===== src/rtl/game_pkg.sv =====
// Shared types and constants for the game-flow controller.
// GAME_FLOW_PAUSE_EN adds the PAUSED state.
package game_pkg;

`ifdef GAME_FLOW_PAUSE_EN
  typedef enum logic [2:0] {
    WELCOME     = 3'd0,
    PLAY        = 3'd1,
    LEVEL_CLEAR = 3'd2,
    GAME_OVER   = 3'd3,
    PAUSED      = 3'd4
  } game_state_t;
`else
  typedef enum logic [1:0] {
    WELCOME     = 2'd0,
    PLAY        = 2'd1,
    LEVEL_CLEAR = 2'd2,
    GAME_OVER   = 2'd3
  } game_state_t;
`endif

  // Present type 0 is an extra life; type k feeds power-up channel k-1
  localparam int PT_LIFE        = 0;
  localparam int PU_IMMORTAL    = 0;
  localparam int PU_SUPER_ROPE  = 1;
  localparam int PU_SUPER_SPEED = 2;

  localparam int FRAME_W = 640;
  localparam int FRAME_H = 480;

endpackage


===== src/rtl/powerup_timer.sv =====
// One power-up channel: load arms it for DURATION seconds, tick counts down
// unless hold is set, clear drops it immediately.
module powerup_timer #(
  parameter int DURATION = 5,
  parameter int TIMER_W  = 3
) (
  input  logic clk,
  input  logic reset,
  input  logic clear,
  input  logic load,
  input  logic tick,
  input  logic hold,
  output logic active
);

  logic [TIMER_W-1:0] timer;

  // The terminal tick at timer==0 is what finally drops the channel
  always_ff @(posedge clk) begin
    if (reset || clear) begin
      active <= 1'b0;
      timer  <= '0;
    end else if (load) begin
      active <= 1'b1;
      timer  <= TIMER_W'(DURATION);
    end else if (tick && active && !hold) begin
      if (timer != '0) timer <= timer - 1'b1;
      else             active <= 1'b0;
    end
  end

endmodule


===== src/rtl/game_flow_ctrl.sv =====
// Game-flow controller: state machine, lives, levels, game time, rope and
// power-up channels. Optional pause support under GAME_FLOW_PAUSE_EN.
module game_flow_ctrl
  import game_pkg::*;
#(
  parameter int INITIAL_LIVES  = 3,
  parameter int MAX_LIVES      = 7,
  parameter int LIVES_W        = 3,
  parameter int N_LEVELS       = 4,
  parameter int N_POWERUPS     = 3,
  parameter int PU_DURATION    = 5,
  parameter int PU_TIMER_W     = 3,
  parameter int PRESENT_PERIOD = 3,
  parameter int CLEAR_HOLD     = 2,
  localparam int PT_W          = $clog2(N_POWERUPS + 1),
  localparam int LEVEL_W       = $clog2(N_LEVELS)
) (
  input  logic                  clk,
  input  logic                  reset,
  input  logic                  sec_tick,
  input  logic                  key_right,
  input  logic                  key_left,
  input  logic                  key_fire,
`ifdef GAME_FLOW_PAUSE_EN
  input  logic                  key_pause,
`endif
  input  logic                  col_player_ball,
  input  logic                  col_rope_ball,
  input  logic                  col_present,
  input  logic [PT_W-1:0]       present_type,
  input  logic                  balls_left_zero,
  input  logic [10:0]           player_x,
  input  logic [10:0]           rope_top_y,
  output logic [1:0]            game_state,
  output logic                  player_move_right,
  output logic                  player_move_left,
  output logic                  player_visible,
  output logic                  balls_visible,
  output logic                  rope_active,
  output logic [10:0]           rope_x,
  output logic                  present_drop,
  output logic                  player_reset,
  output logic                  level_start,
  output logic [LEVEL_W-1:0]    level,
  output logic [LIVES_W-1:0]    lives,
  output logic [11:0]           game_time,
  output logic [N_POWERUPS-1:0] powerup_active,
  output logic                  game_won
);

  localparam int SEC_W   = $clog2(PRESENT_PERIOD + 1);
  localparam int CLEAR_W = $clog2(CLEAR_HOLD + 1);

  game_state_t        state, next_state;
  logic               key_fire_d, fire_rise;
  logic               in_play, hit, extra;
  logic [LIVES_W-1:0] lives_nxt;
  logic [SEC_W-1:0]   sec_cnt;
  logic [CLEAR_W-1:0] clear_cnt;
  logic               pause_rise;

  assign fire_rise = key_fire & ~key_fire_d;
  assign in_play   = (state == PLAY);

`ifdef GAME_FLOW_PAUSE_EN
  logic key_pause_d;
  assign pause_rise = key_pause & ~key_pause_d;
  always_ff @(posedge clk) begin
    if (reset) key_pause_d <= 1'b0;
    else       key_pause_d <= key_pause;
  end
  assign game_state     = (state == PAUSED) ? 2'(PLAY) : state[1:0];
  assign player_visible = in_play || (state == PAUSED);
`else
  assign pause_rise     = 1'b0;
  assign game_state     = state;
  assign player_visible = in_play;
`endif

  assign balls_visible     = player_visible;
  assign player_move_right = in_play & key_right;
  assign player_move_left  = in_play & key_left;

  // A hit and an extra life in the same cycle cancel out
  always_comb begin
    next_state = state;
    hit        = 1'b0;
    extra      = 1'b0;
    lives_nxt  = lives;
    if (in_play) begin
      hit   = col_player_ball && !powerup_active[PU_IMMORTAL];
      extra = col_present && (present_type == PT_W'(PT_LIFE));
    end
    if (hit && !extra)
      lives_nxt = lives - 1'b1;
    else if (extra && !hit && (lives < LIVES_W'(MAX_LIVES)))
      lives_nxt = lives + 1'b1;
    case (state)
      WELCOME:     if (fire_rise) next_state = PLAY;
      PLAY: begin
        if (lives_nxt == '0)   next_state = GAME_OVER;
        else if (balls_left_zero) next_state = LEVEL_CLEAR;
`ifdef GAME_FLOW_PAUSE_EN
        else if (pause_rise)   next_state = PAUSED;
`endif
      end
      LEVEL_CLEAR:
        if (sec_tick && (clear_cnt == CLEAR_W'(CLEAR_HOLD - 1)))
          next_state = (level == LEVEL_W'(N_LEVELS - 1)) ? GAME_OVER : PLAY;
      GAME_OVER:   if (fire_rise) next_state = WELCOME;
`ifdef GAME_FLOW_PAUSE_EN
      PAUSED:      if (pause_rise) next_state = PLAY;
`endif
      default:     next_state = WELCOME;
    endcase
  end

  always_ff @(posedge clk) begin
    if (reset) state <= WELCOME;
    else       state <= next_state;
  end

  always_ff @(posedge clk) begin
    if (reset) begin
      key_fire_d   <= 1'b0;
      lives        <= LIVES_W'(INITIAL_LIVES);
      level        <= '0;
      game_time    <= '0;
      sec_cnt      <= '0;
      clear_cnt    <= '0;
      rope_active  <= 1'b0;
      rope_x       <= '0;
      game_won     <= 1'b0;
      present_drop <= 1'b0;
      player_reset <= 1'b0;
      level_start  <= 1'b0;
    end else begin
      key_fire_d   <= key_fire;
      present_drop <= 1'b0;
      player_reset <= 1'b0;
      level_start  <= 1'b0;
      case (state)
        WELCOME:
          if (fire_rise) begin
            lives        <= LIVES_W'(INITIAL_LIVES);
            level        <= '0;
            game_time    <= '0;
            sec_cnt      <= '0;
            game_won     <= 1'b0;
            level_start  <= 1'b1;
            player_reset <= 1'b1;
          end
        PLAY: begin
          lives     <= lives_nxt;
          clear_cnt <= '0;
          if (hit) player_reset <= 1'b1;
          if (sec_tick) begin
            game_time <= game_time + 12'd1;
            if (sec_cnt == SEC_W'(PRESENT_PERIOD - 1)) begin
              present_drop <= 1'b1;
              sec_cnt      <= '0;
            end else begin
              sec_cnt <= sec_cnt + 1'b1;
            end
          end
          // A rope/ball collision beats a fire press in the same cycle
          if (col_rope_ball)
            rope_active <= 1'b0;
          else if (fire_rise && !rope_active) begin
            rope_active <= 1'b1;
            rope_x      <= player_x;
          end else if (rope_active && (rope_top_y == '0) && !powerup_active[PU_SUPER_ROPE])
            rope_active <= 1'b0;
          if ((next_state == GAME_OVER) || (next_state == LEVEL_CLEAR))
            rope_active <= 1'b0;
          if (next_state == GAME_OVER)
            game_won <= 1'b0;
        end
        LEVEL_CLEAR:
          if (sec_tick) begin
            if (next_state == LEVEL_CLEAR) begin
              clear_cnt <= clear_cnt + 1'b1;
            end else begin
              clear_cnt <= '0;
              if (next_state == GAME_OVER) begin
                game_won <= 1'b1;
              end else begin
                level        <= level + 1'b1;
                level_start  <= 1'b1;
                player_reset <= 1'b1;
              end
            end
          end
        GAME_OVER: rope_active <= 1'b0;
        default: ;
      endcase
    end
  end

  // Channel timers only advance in PLAY, so pause and level-clear freeze them
  for (genvar k = 0; k < N_POWERUPS; k++) begin : g_pu
    logic load_k, clear_k, hold_k;
    assign load_k  = in_play && ((col_present && (present_type == PT_W'(k + 1))) ||
                                 ((k == PU_IMMORTAL) && hit));
    assign clear_k = (next_state == GAME_OVER) ||
                     ((k == PU_SUPER_ROPE) && in_play && col_rope_ball);
    assign hold_k  = (k == PU_SUPER_ROPE) && (rope_top_y != '0);

    powerup_timer #(
      .DURATION (PU_DURATION),
      .TIMER_W  (PU_TIMER_W)
    ) u_timer (
      .clk    (clk),
      .reset  (reset),
      .clear  (clear_k),
      .load   (load_k),
      .tick   (in_play && sec_tick),
      .hold   (hold_k),
      .active (powerup_active[k])
    );
  end

endmodule

===== config.mk =====
export PLATFORM = asap7
export DESIGN_NAME = game_flow_ctrl
export DESIGN_NICKNAME = d
export VERILOG_FILES = /design/src/rtl/game_pkg.sv /design/src/rtl/powerup_timer.sv /design/src/rtl/game_flow_ctrl.sv
export SDC_FILE = /design/constraint.sdc
export NUM_CORES = 1
export LEC_CHECK = 0
export BUFFER_PORTS_ARGS = -buffer_cell BUFx4_ASAP7_75t_R
export CORE_MARGIN = 1
export CORE_UTILIZATION = 40
export CORNER = BC
export DETAILED_ROUTE_END_ITERATION = 12
export SYNTH_ARGS = -nofsm -noshare
export SYNTH_HDL_FRONTEND = slang
export SYNTH_SLANG_ARGS = --single-unit

===== constraint.sdc =====
# times in ps, capacitances in fF
create_clock -name clk -period 290 [get_ports clk]
set_clock_uncertainty 5 [all_clocks]
set_input_delay 14.5 -clock clk [delete_from_list [all_inputs] [get_ports clk]]
set_output_delay 14.5 -clock clk [all_outputs]
set_load 2 [all_outputs]

# Word level (Yosys, flattened, before mapping)

Cells that the tools add are included.

Flip-flop bits (word level): 52
Logic and storage cells: 196

Bitwise operators: 7
Magnitude comparators: 1
Muxes and demuxes: 64
Reductions and logical operators: 71
Add/sub/neg operators: 9
Equality and inequality tests: 22

Operators by type and width:

| operator                                                            | count |
|---|---|
| 3-bit 2-to-1 mux                                                    | 12 |
| 2-bit 2-to-1 mux                                                    | 14 |
| 1-bit 2-to-1 mux                                                    | 26 |
| 12-bit 2-to-1 mux                                                   | 2 |
| 12-bit case mux with 2 select lines                                 | 1 |
| 2-bit AND reduction                                                 | 12 |
| 1-bit logical AND                                                   | 21 |
| 2-bit nonzero test                                                  | 10 |
| 2-bit == test (second input constant)                               | 8 |
| 2-bit != test (second input constant)                               | 8 |
| 12-bit by 1-bit adder with 12-bit output (second input constant)    | 1 |
| 2-bit case mux with 2 select lines                                  | 3 |
| 3-bit nonzero test                                                  | 4 |
| 3-bit by 1-bit subtractor with 3-bit output (second input constant) | 4 |
| 11-bit zero test                                                    | 1 |
| 11-bit nonzero test                                                 | 1 |
| 2-bit case mux with 4 select lines                                  | 1 |
| 2-bit by 1-bit adder with 2-bit output (second input constant)      | 3 |
| 2-bit by 1-bit == test with 1-bit output (second input constant)    | 3 |
| 1-bit zero test                                                     | 6 |
| 1-bit case mux with 3 select lines                                  | 2 |
| 3-bit case mux with 2 select lines                                  | 1 |
| 3-bit AND reduction                                                 | 2 |
| 6-bit AND reduction                                                 | 1 |
| other kinds (13)                                                    | 27 |

# Depth between registers and ports, before layout

Gate-level depths: netlist (run 1).

Depth in word-level cells: 16
Mapped depth: 8
Mapped depth without buffers: 7

# By module

Synthesis (run 1) repeated with hierarchy kept, for this count alone.

Cells, all modules: 331
Area total of the unflattened synthesis: 39.876 um^2

Modules (own cells, without submodules):

| module         | area each (um^2) | cells an instance | times used |
|---|---|---|---|
| game_flow_ctrl | 31.128           | 259               | 1 |
| powerup_timer  | 2.916            | 24                | 3 |

# Worst setup path before layout (run 1)

No wires, ideal clock.

Kind: register to register
Start: register g_pu[0].u_timer.active
End: register g_pu[0].u_timer.active
Arrival time: 192.7 ps
Stages on the path, launching flop included: 8
Path slack: 77.1 ps
Period minus slack after synthesis: 212.9 ps
Path through: DFFHQNx1 AND2x4 OA31x2 AND5x1 OA31x2 OAI21x1 BUFx6f AND3x2

Word-level cells in the longest chain between the ends: 13
Elaborated cells on any way between the ends: 21

RTL lines:

| item                               | RTL line              | source |
|---|---|---|
| from (decl)                        | powerup_timer.sv:13   | `output logic active` |
| from (signal assigned)             | powerup_timer.sv:21   | `active <= 1'b0;` |
| from (signal assigned)             | powerup_timer.sv:24   | `active <= 1'b1;` |
| from (signal assigned)             | powerup_timer.sv:28   | `else active <= 1'b0;` |
| 1-bit zero test                    | game_flow_ctrl.sv:91  | `hit = col_player_ball && !powerup_active[PU_IMMORTAL];` |
| 1-bit logical AND                  | game_flow_ctrl.sv:91  |  |
| 1-bit 2-to-1 mux                   | game_flow_ctrl.sv:90  | `if (in_play) begin` |
| 1-bit zero test                    | game_flow_ctrl.sv:96  | `else if (extra && !hit && (lives < LIVES_W'(MAX_LIVES)))` |
| 1-bit logical AND (2 in series)    | game_flow_ctrl.sv:96  |  |
| 3-bit 2-to-1 mux                   | game_flow_ctrl.sv:96  |  |
| 3-bit 2-to-1 mux                   | game_flow_ctrl.sv:94  | `if (hit && !extra)` |
| 3-bit zero test                    | game_flow_ctrl.sv:101 | `if (lives_nxt == '0) next_state = GAME_OVER;` |
| 2-bit 2-to-1 mux                   | game_flow_ctrl.sv:101 |  |
| 2-bit case mux with 4 select lines | game_flow_ctrl.sv:98  | `case (state)` |
| 2-bit == test                      | game_flow_ctrl.sv:205 | `assign clear_k = (next_state == GAME_OVER) \|\|` |
| 1-bit logical OR                   | powerup_timer.sv:20   | `if (reset \|\| clear) begin` |

Parallel ways exist; a longest one is shown, timed or not.
A chain may end at the register's enable or synchronous reset.

# Worst setup path after layout (run 1)

Start: register state[0], in the netlist game_state[0]
End: register g_pu[0].u_timer.timer[1]

Word-level cells in the longest chain between the ends: 13
Elaborated cells on any way between the ends: 28

RTL lines:

| item                                     | RTL line                                   | source |
|---|---|---|
| from (decl)                              | game_flow_ctrl.sv:54                       | `game_state_t state, next_state;` |
| from (signal assigned)                   | game_flow_ctrl.sv:120                      | `else state <= next_state;` |
| 2-bit by 1-bit == test with 1-bit output | game_flow_ctrl.sv:63, game_flow_ctrl.sv:98 |  |
| 1-bit 2-to-1 mux                         | game_flow_ctrl.sv:90                       |  |
| 1-bit zero test                          | game_flow_ctrl.sv:96                       |  |
| 1-bit logical AND (2 in series)          | game_flow_ctrl.sv:96                       |  |
| 3-bit 2-to-1 mux                         | game_flow_ctrl.sv:96                       |  |
| 3-bit 2-to-1 mux                         | game_flow_ctrl.sv:94                       |  |
| 3-bit zero test                          | game_flow_ctrl.sv:101                      |  |
| 2-bit 2-to-1 mux                         | game_flow_ctrl.sv:101                      |  |
| 2-bit case mux with 4 select lines       | game_flow_ctrl.sv:98                       |  |
| 2-bit == test                            | game_flow_ctrl.sv:205                      |  |
| 1-bit logical OR                         | powerup_timer.sv:20                        |  |
| 2-bit OR reduction (no source line)      | n/a                                        |  |
| to (signal assigned)                     | powerup_timer.sv:25                        | `timer <= TIMER_W'(DURATION);` |
| to (signal assigned)                     | powerup_timer.sv:27                        | `if (timer != '0) timer <= timer - 1'b1;` |
| to (decl)                                | powerup_timer.sv:16                        | `logic [TIMER_W-1:0] timer;` |

Parallel ways exist; a longest one is shown, timed or not.

==> results.md, run 1 <==
- Height of the die: 12.17 µm
- CTS Sinks: 52
- Sw Pwr: 148.9 µW
- Async S/R FF share, synth: 0%
- Pwr dens: between 10000 and 15000 nW/µm²
- Critical Path RT: around 320 ps
- Actual transition at the worst max-transition pin: 144.0 ps
- Starting Density: between 40% and 50%
- Total number of vias: 3275
- Yosys top cell area share: 36.66%
- Clock power frac: between 30 and 40%
- CP Launch Type: register
- Synth top cells by count: DFFHQNx1 (52), INVx1 (52), NAND2x1 (24)
- Max FO, Critical Path: 14
- Hold Path Class: primary input to register
- Global Route Usage Sum: 7.301%
- Vias per cell: 6.434
- CP endpoint kind: register
- Setup TNS: 0 ps
- Reg-to-reg critical path endpoint: g_pu[0].u_timer.timer[1]
- Max_cap viols: 0
- CTS buffer count: 5
- Worst Setup EP: g_pu[0].u_timer.timer[1]
- Top cells by area, synth: DFFHQNx1 (37%), INVx1 (5.5%), OA211x2 (5.4%)
- P_int: between 400 and 500 µW
- Post-synthesis sequential area ratio: 36.66%
- Cell Chain, Critical Path: INVx2 > NAND2x2 > INVx2 > AND5x1 > OA31x2 > OAI21x1 > AND4x1
- Fill count: 578
- Synthesis-to-finish area growth: 28.13%
- Core area: 100.9 µm²
- H-tree depth: 2
- Final nets: 468
- Switching portion of total power: 25.70%
- CP most frequent cell: INVx2
- Top Usage Layer GRT: M2
- Maximum clock path buffer count: 2
- Post-route ant nets: 0
- Post-Syn Nets: 374
- Post-Syn Area: 41.36 µm²
- Reg-to-reg slack, setup: 52 ps
- Share of cells above drive strength 1: 43.45%
- Die Span X: 12.17 µm
- CTS tree: built
- Post-route minimum period: roughly 240 ps
- Finish-stage setup viols: 0
- Clock Root Buffer: BUFx2
- Share of power burned in registers: 49.2%
- Worst R2R Start: game_state[0]
- Max frequency: 4203 MHz
- Final Cell Area: ~53 µm²
- Final Max Tran Viols: 0
- RePlAce Congestion: roughly 0.53
- Average instance area after synthesis: 0.1217 µm²
- Global route overflow: 0
- Number of synthesized register bits: 52
- Post-placement cell area: 49.85 µm²
- Worst VDD drop: 2.920 mV
- Drt first pass iters: 3
- Final WL: 866 µm
- Slew HR: a little under three fifths
- Routing usage on M3: 14.57%
- Run status: completed
- Vias in the first global route: 3209
- LEAKAGE: 0.03476 µW
- # IOs: 76
- DPL Wire Length: 651 µm
- Synth Instances: 340
- First-pass GRT wire length: 1453 µm
- Clk Latency, worst-skew pair: between 40 and 50 ps
- Post-synth top flop: DFFHQNx1
- Yosys cell types: 32
- N_diodes: 0
- Global-route track usage on M4: 2.994%
- Logic gate share of total power: between 15 and 20%
- DIE AREA: 148.1 µm²
- Final worst-path cycle share: 82.04%
- PostCTS Resize Cnt: 0
- CP Class: register to register
- Worst-case reg-to-reg path depth: 7
- Avg WL per Cell: 1.701 µm
- Final design utilization: 52.54%
- Residual DRC count: 0
- Critical path arrival: ~270 ps
- Synth area leader: DFFHQNx1
- Grt M2 use: 16.00%
- Fin. Hold Viols: 0
- RSZ-0062 raised after global routing: no
- First DRT Iteration DRCs: 46
- Clk slew on worst S/H paths: 35 ps
- Port Buffers: 75
- Largest net degree at the start of global routing: 29
- Worst path slowest cell: DFFHQNx1
- Yosys warns: 1
- Peak per-stage delay on the critical path: 46 ps
- Row cnt: 37
- Setup crit start: game_state[0]
==> sequential cells by signal (all words and copies together), names as in the netlist, 2 cells and up <==
signal / count
clear_cnt: 2
g_pu.u_timer.active: 3
g_pu.u_timer.timer: 9
game_state: 2
game_time: 12
level: 2
lives: 3
rope_x: 11
sec_cnt: 2
==> layout by cell type, fill, tap and decap left out, types with 9 or more instances in the layout <==
cell type / instances
AND4x1: 10
DFFHQNx1: 52
AND2x2: 13
OA211x2: 19
AND3x2: 9
INVx1: 52
OR3x1: 15
NAND2x1: 24
AO21x1: 21
OA21x2: 12
OAI21x1: 9
BUFx2: 33
AND3x1: 23
BUFx4: 75
NOR2x1: 11
==> worst min-delay path by stage <==
stage	start	cells past startpoint	slack (ps)	to
global route	reset	4	2	clear_cnt[1]
global placement	reset	2	32	sec_cnt[1]
detailed placement	reset	2	32	sec_cnt[1]
CTS	present_type[0]	3	0.4	g_pu[2].u_timer.timer[0]
floorplan	key_fire	1	12	key_fire_d
finish	reset	4	3	present_drop
==> critical path: cells and delay by family (launching register included) <==
kind | cells | cell delay (ps)
and+or+nand+nor | 3 | 75
AOI/OAI and AO/OA | 2 | 57
DFF | 1 | 46
buffers and inverters | 2 | 39
==> power groups by stage <==
stage	Clock [µW]	Sequential (µW)	Combinational, µW
after global routing	198	286	112
after floorplan	0	295	66.8
after global placement	0	296	98.5
final	187	285	107
after detailed placement	0	295	98.7
after CTS	190	285	107
==> per-stage QoR <==
step | hold WS (ps) | cells | power [µW] | setup WS, ps
finish | 3.418 | 509 | 579.3 | 52.08
global route | 1.729 | 509 | 595.3 | 41.59
CTS | 0.4200 | 508 | 581.8 | 53.01
detailed placement | 31.70 | 473 | 394.1 | 47.81
global placement | 32.40 | 473 | 394.0 | 49.33
floorplan | 12.46 | 340 | 361.5 | 77.06
==> logic make-up after synthesis <==
group                  Yosys count  synth area share [%]
flip-flops                      52                 36.66
AO/OA/AOI/OAI                   78                 21.71
buffers and inverters           74                 9.764
AND/OR/NAND/NOR                130                 29.50
XOR/XNOR                         6                 2.362
==> what timing repair did <==
item	CTS	global route
endpoints found under the setup margin	0	0
setup buffers	0	0
hold buffers	27	1
endpoints found under the hold margin	23	1
==> layout make-up <==
type / instances / area [µm²] / share of cell area [%]
Timing Repair Buffer: 106 / 9.958 / 18.79
Clock buffer: 7 / 1.035 / 1.953
Multi-Input combinational cell: 214 / 22.16 / 41.82
Clock inverter: 1 / 0.07290 / 0.1376
Tap cell: 74 / 2.158 / 4.072
Inverter: 55 / 2.449 / 4.622
Sequential cell: 52 / 15.16 / 28.61
==> routing by layer <==
layer	share of wire [%]	wire length (µm)	vias up
M1	-	-	1344
M2	39	336	1723
M3	48	417	166
M4	9.2	80	42
M5	3.6	31	0
M6	0	0	0
M7	0	0	-
Power figures use the tool's default switching activity.
==> run 2: changes to the inputs <==
==> constraint.sdc (replaced) <==
# times in ps, capacitances in fF
create_clock -name clk -period 230 [get_ports clk]
set_clock_uncertainty 5 [all_clocks]
set_input_delay 11.5 -clock clk [delete_from_list [all_inputs] [get_ports clk]]
set_output_delay 11.5 -clock clk [all_outputs]
set_load 2 [all_outputs]
==> run 2 against run 1 <==
Against the previous run:
- wire length up 1.6%
- non-clock buffer count up 14
- first-iteration DRC count up 72%
- combinational power up 31%
- worst setup slack worse by 35 ps
- flip-flop and latch count unchanged
- cell area up 1.2%
- global-route usage up 0.21 points
- via count up 0.85%
- core utilization up 0.61 points
- total power up 10%
- die area unchanged
==> results.md, run 2 (synthesis gave the netlist of run 1 again) <==
- Run status: completed (unchanged)
- CTS buffer count: 5 (unchanged)
- H-tree depth: 2 (unchanged)
- Port Buffers: 75 (unchanged)
- CP Launch Type: register (unchanged)
- Most frequent cells in the layout: BUFx4 (75), INVx1 (52), DFFHQNx1 (52) (unchanged)
- Worst VDD drop: 3.099 mV (was 2.920 mV)
- Maximum clock path buffer count: 2 (unchanged)
- Global route overflow: 0 (unchanged)
- Clk Latency, worst-skew pair: 43 ps (about the same)
- Setup TNS: 0 ps (unchanged)
- Height of the die: 12.17 µm (unchanged)
- Synthesis-to-finish area growth: 29.61% (was 28.13%)
- Core area: 100.9 µm² (unchanged)
- Share of cells above drive strength 1: 44.97% (was 43.45%)
- Clk slew on worst S/H paths: 33 ps (was 35 ps)
- Row cnt: 37 (unchanged)
- Total number of vias: 3303 (was 3275)
- Final worst-path cycle share: 92.51% (was 82.04%)
- DPL Wire Length: 684.9 µm (was 651 µm)
- Actual transition at the worst max-transition pin: 52.81 ps (was 144.0 ps)
- Final Max Tran Viols: 0 (unchanged)
- N_diodes: 0 (unchanged)
- Max_cap viols: 0 (unchanged)
- Critical path arrival: 242 ps (was 266 ps)
- Max frequency: 4700 MHz (was 4203 MHz)
- Most common cell after layout, fill and taps aside: BUFx4 (unchanged)
- Reg with most FFs: game_time (unchanged)
- Global Route Usage Sum: 7.511% (was 7.301%)
- Post-placement cell area: 51.13 µm² (was 49.85 µm²)
- Fin Hold WS: 1.081 ps (was 3.418 ps)
- Avg WL per Cell: 1.689 µm (was 1.701 µm)
- DIE AREA: 148.1 µm² (unchanged)
- CTS tree: built (unchanged)
- RSZ-0062 raised after global routing: no (unchanged)
- Post-route minimum period: 212.8 ps (was 237.9 ps)
- CTS Sinks: 52 (unchanged)
- Final design utilization: 53.14% (was 52.54%)
- Vias in the first global route: 3230 (was 3209)
- Clock Root Buffer: BUFx2 (unchanged)
- CP endpoint kind: register (unchanged)
- Fill count: 548 (was 578)
- Post-route ant nets: 0 (unchanged)
- LEAKAGE: 0.03583 µW (was 0.03476 µW)
- First DRT Iteration DRCs: 79 (was 46)
- Slew HR: 83.50% (was 55.00%)
- Die Span X: 12.17 µm (unchanged)
- Biggest regs: game_time: 12 flops, rope_x: 11 flops, g_pu.u_timer.timer: 9 flops (unchanged)
- Finish-stage setup viols: 0 (unchanged)
- Hold Path Class: primary input to register (unchanged)
- Fin. Hold Viols: 0 (unchanged)
- Max FO, Critical Path: 6 (was 14)
- Setup Buffers After CTS: 0 (unchanged)
- Final nets: 482 (was 468)
- Residual DRC count: 0 (unchanged)
- Vias per cell: 6.340 (was 6.434)
- Final Cell Area: 53.61 µm² (was 53.00 µm²)
- Critical Path RT: 259 ps (was 318 ps)
- Final WL: 880 µm (was 866 µm)
- First-pass GRT wire length: 1471 µm (was 1453 µm)
- Max reg flops: 12 (unchanged)
- RePlAce Congestion: 0.5260 (was 0.5288)
- # IOs: 76 (unchanged)
- Drt first pass iters: 4 (was 3)
- Largest net degree at the start of global routing: 18 (was 29)
- Starting Density: 41.00% (unchanged)
- Pwr dens: 11900 nW/µm² (was 10930 nW/µm²)
- CP Class: register to register (unchanged)
## run 2: cell count changes in the layout (fill, tap and decap cells not counted), sizes merged
| cell | previous run | this run |
|---|---|---|
| BUF | 113 | 125 |
## run 2: critical path, stage by stage (launching register included)
cell	delay [ps]
DFFHQNx1	61
NAND2x2	15
INVx2	11
BUFx3	18
AND5x1	39
AND3x1	20
OA21x2	15
AND3x2	20
## run 2: where the power goes
group,internal [µW],switching (µW)
Clock,32.5,106
Combinational,75.5,64.3
Sequential,351,8.31
## run 2: layer usage
metal,wire length (µm),up-vias,global-route usage (%)
M7,0,-,0
M6,0,0,0
M5,28,0,2.156
M4,73,38,2.807
M3,422,158,14.94
M2,355,1736,16.84
M1,-,1371,-
## run 2: per-stage QoR
stage / power, µW / cells / setup WS [ps]
3_5_place_dp: 502.8 / 487 / 18.26
6_report: 638.1 / 521 / 17.22
2_1_floorplan: 455.8 / 340 / 17.06
4_1_cts: 644.4 / 521 / 17.04
5_1_grt: 657.9 / 521 / 8.244
3_3_place_gp: 502.4 / 487 / 20.41
## run 2: path summary, 6_finish.rpt
path / start / to / slack (ps) / depth (start not counted)
max: game_state[1] / g_pu[1].u_timer.timer[1] / 17 / 7
min: present_type[0] / g_pu[2].u_timer.timer[0] / 1 / 3
max reg2reg: game_state[1] / g_pu[1].u_timer.timer[1] / 17 / 7
min reg2reg: game_won / game_won / 41 / 2
## run 2: area by class of cell
cell class / count / area (µm²) / area share (%)
Clock inverter: 1 / 0.07290 / 0.1360
Timing Repair Buffer: 120 / 11.24 / 20.97
Multi-Input combinational cell: 214 / 22.16 / 41.34
Sequential cell: 52 / 15.16 / 28.28
Tap cell: 74 / 2.158 / 4.025
Inverter: 55 / 2.449 / 4.569
Clock buffer: 5 / 0.3645 / 0.6799
## run 2: repair_timing
item | 4_1_cts | 5_1_grt
setup endpoints to repair | 0 | 0
hold endpoints to repair | 24 | 0
gates resized for setup | 0 | 0
hold buffers | 28 | 0
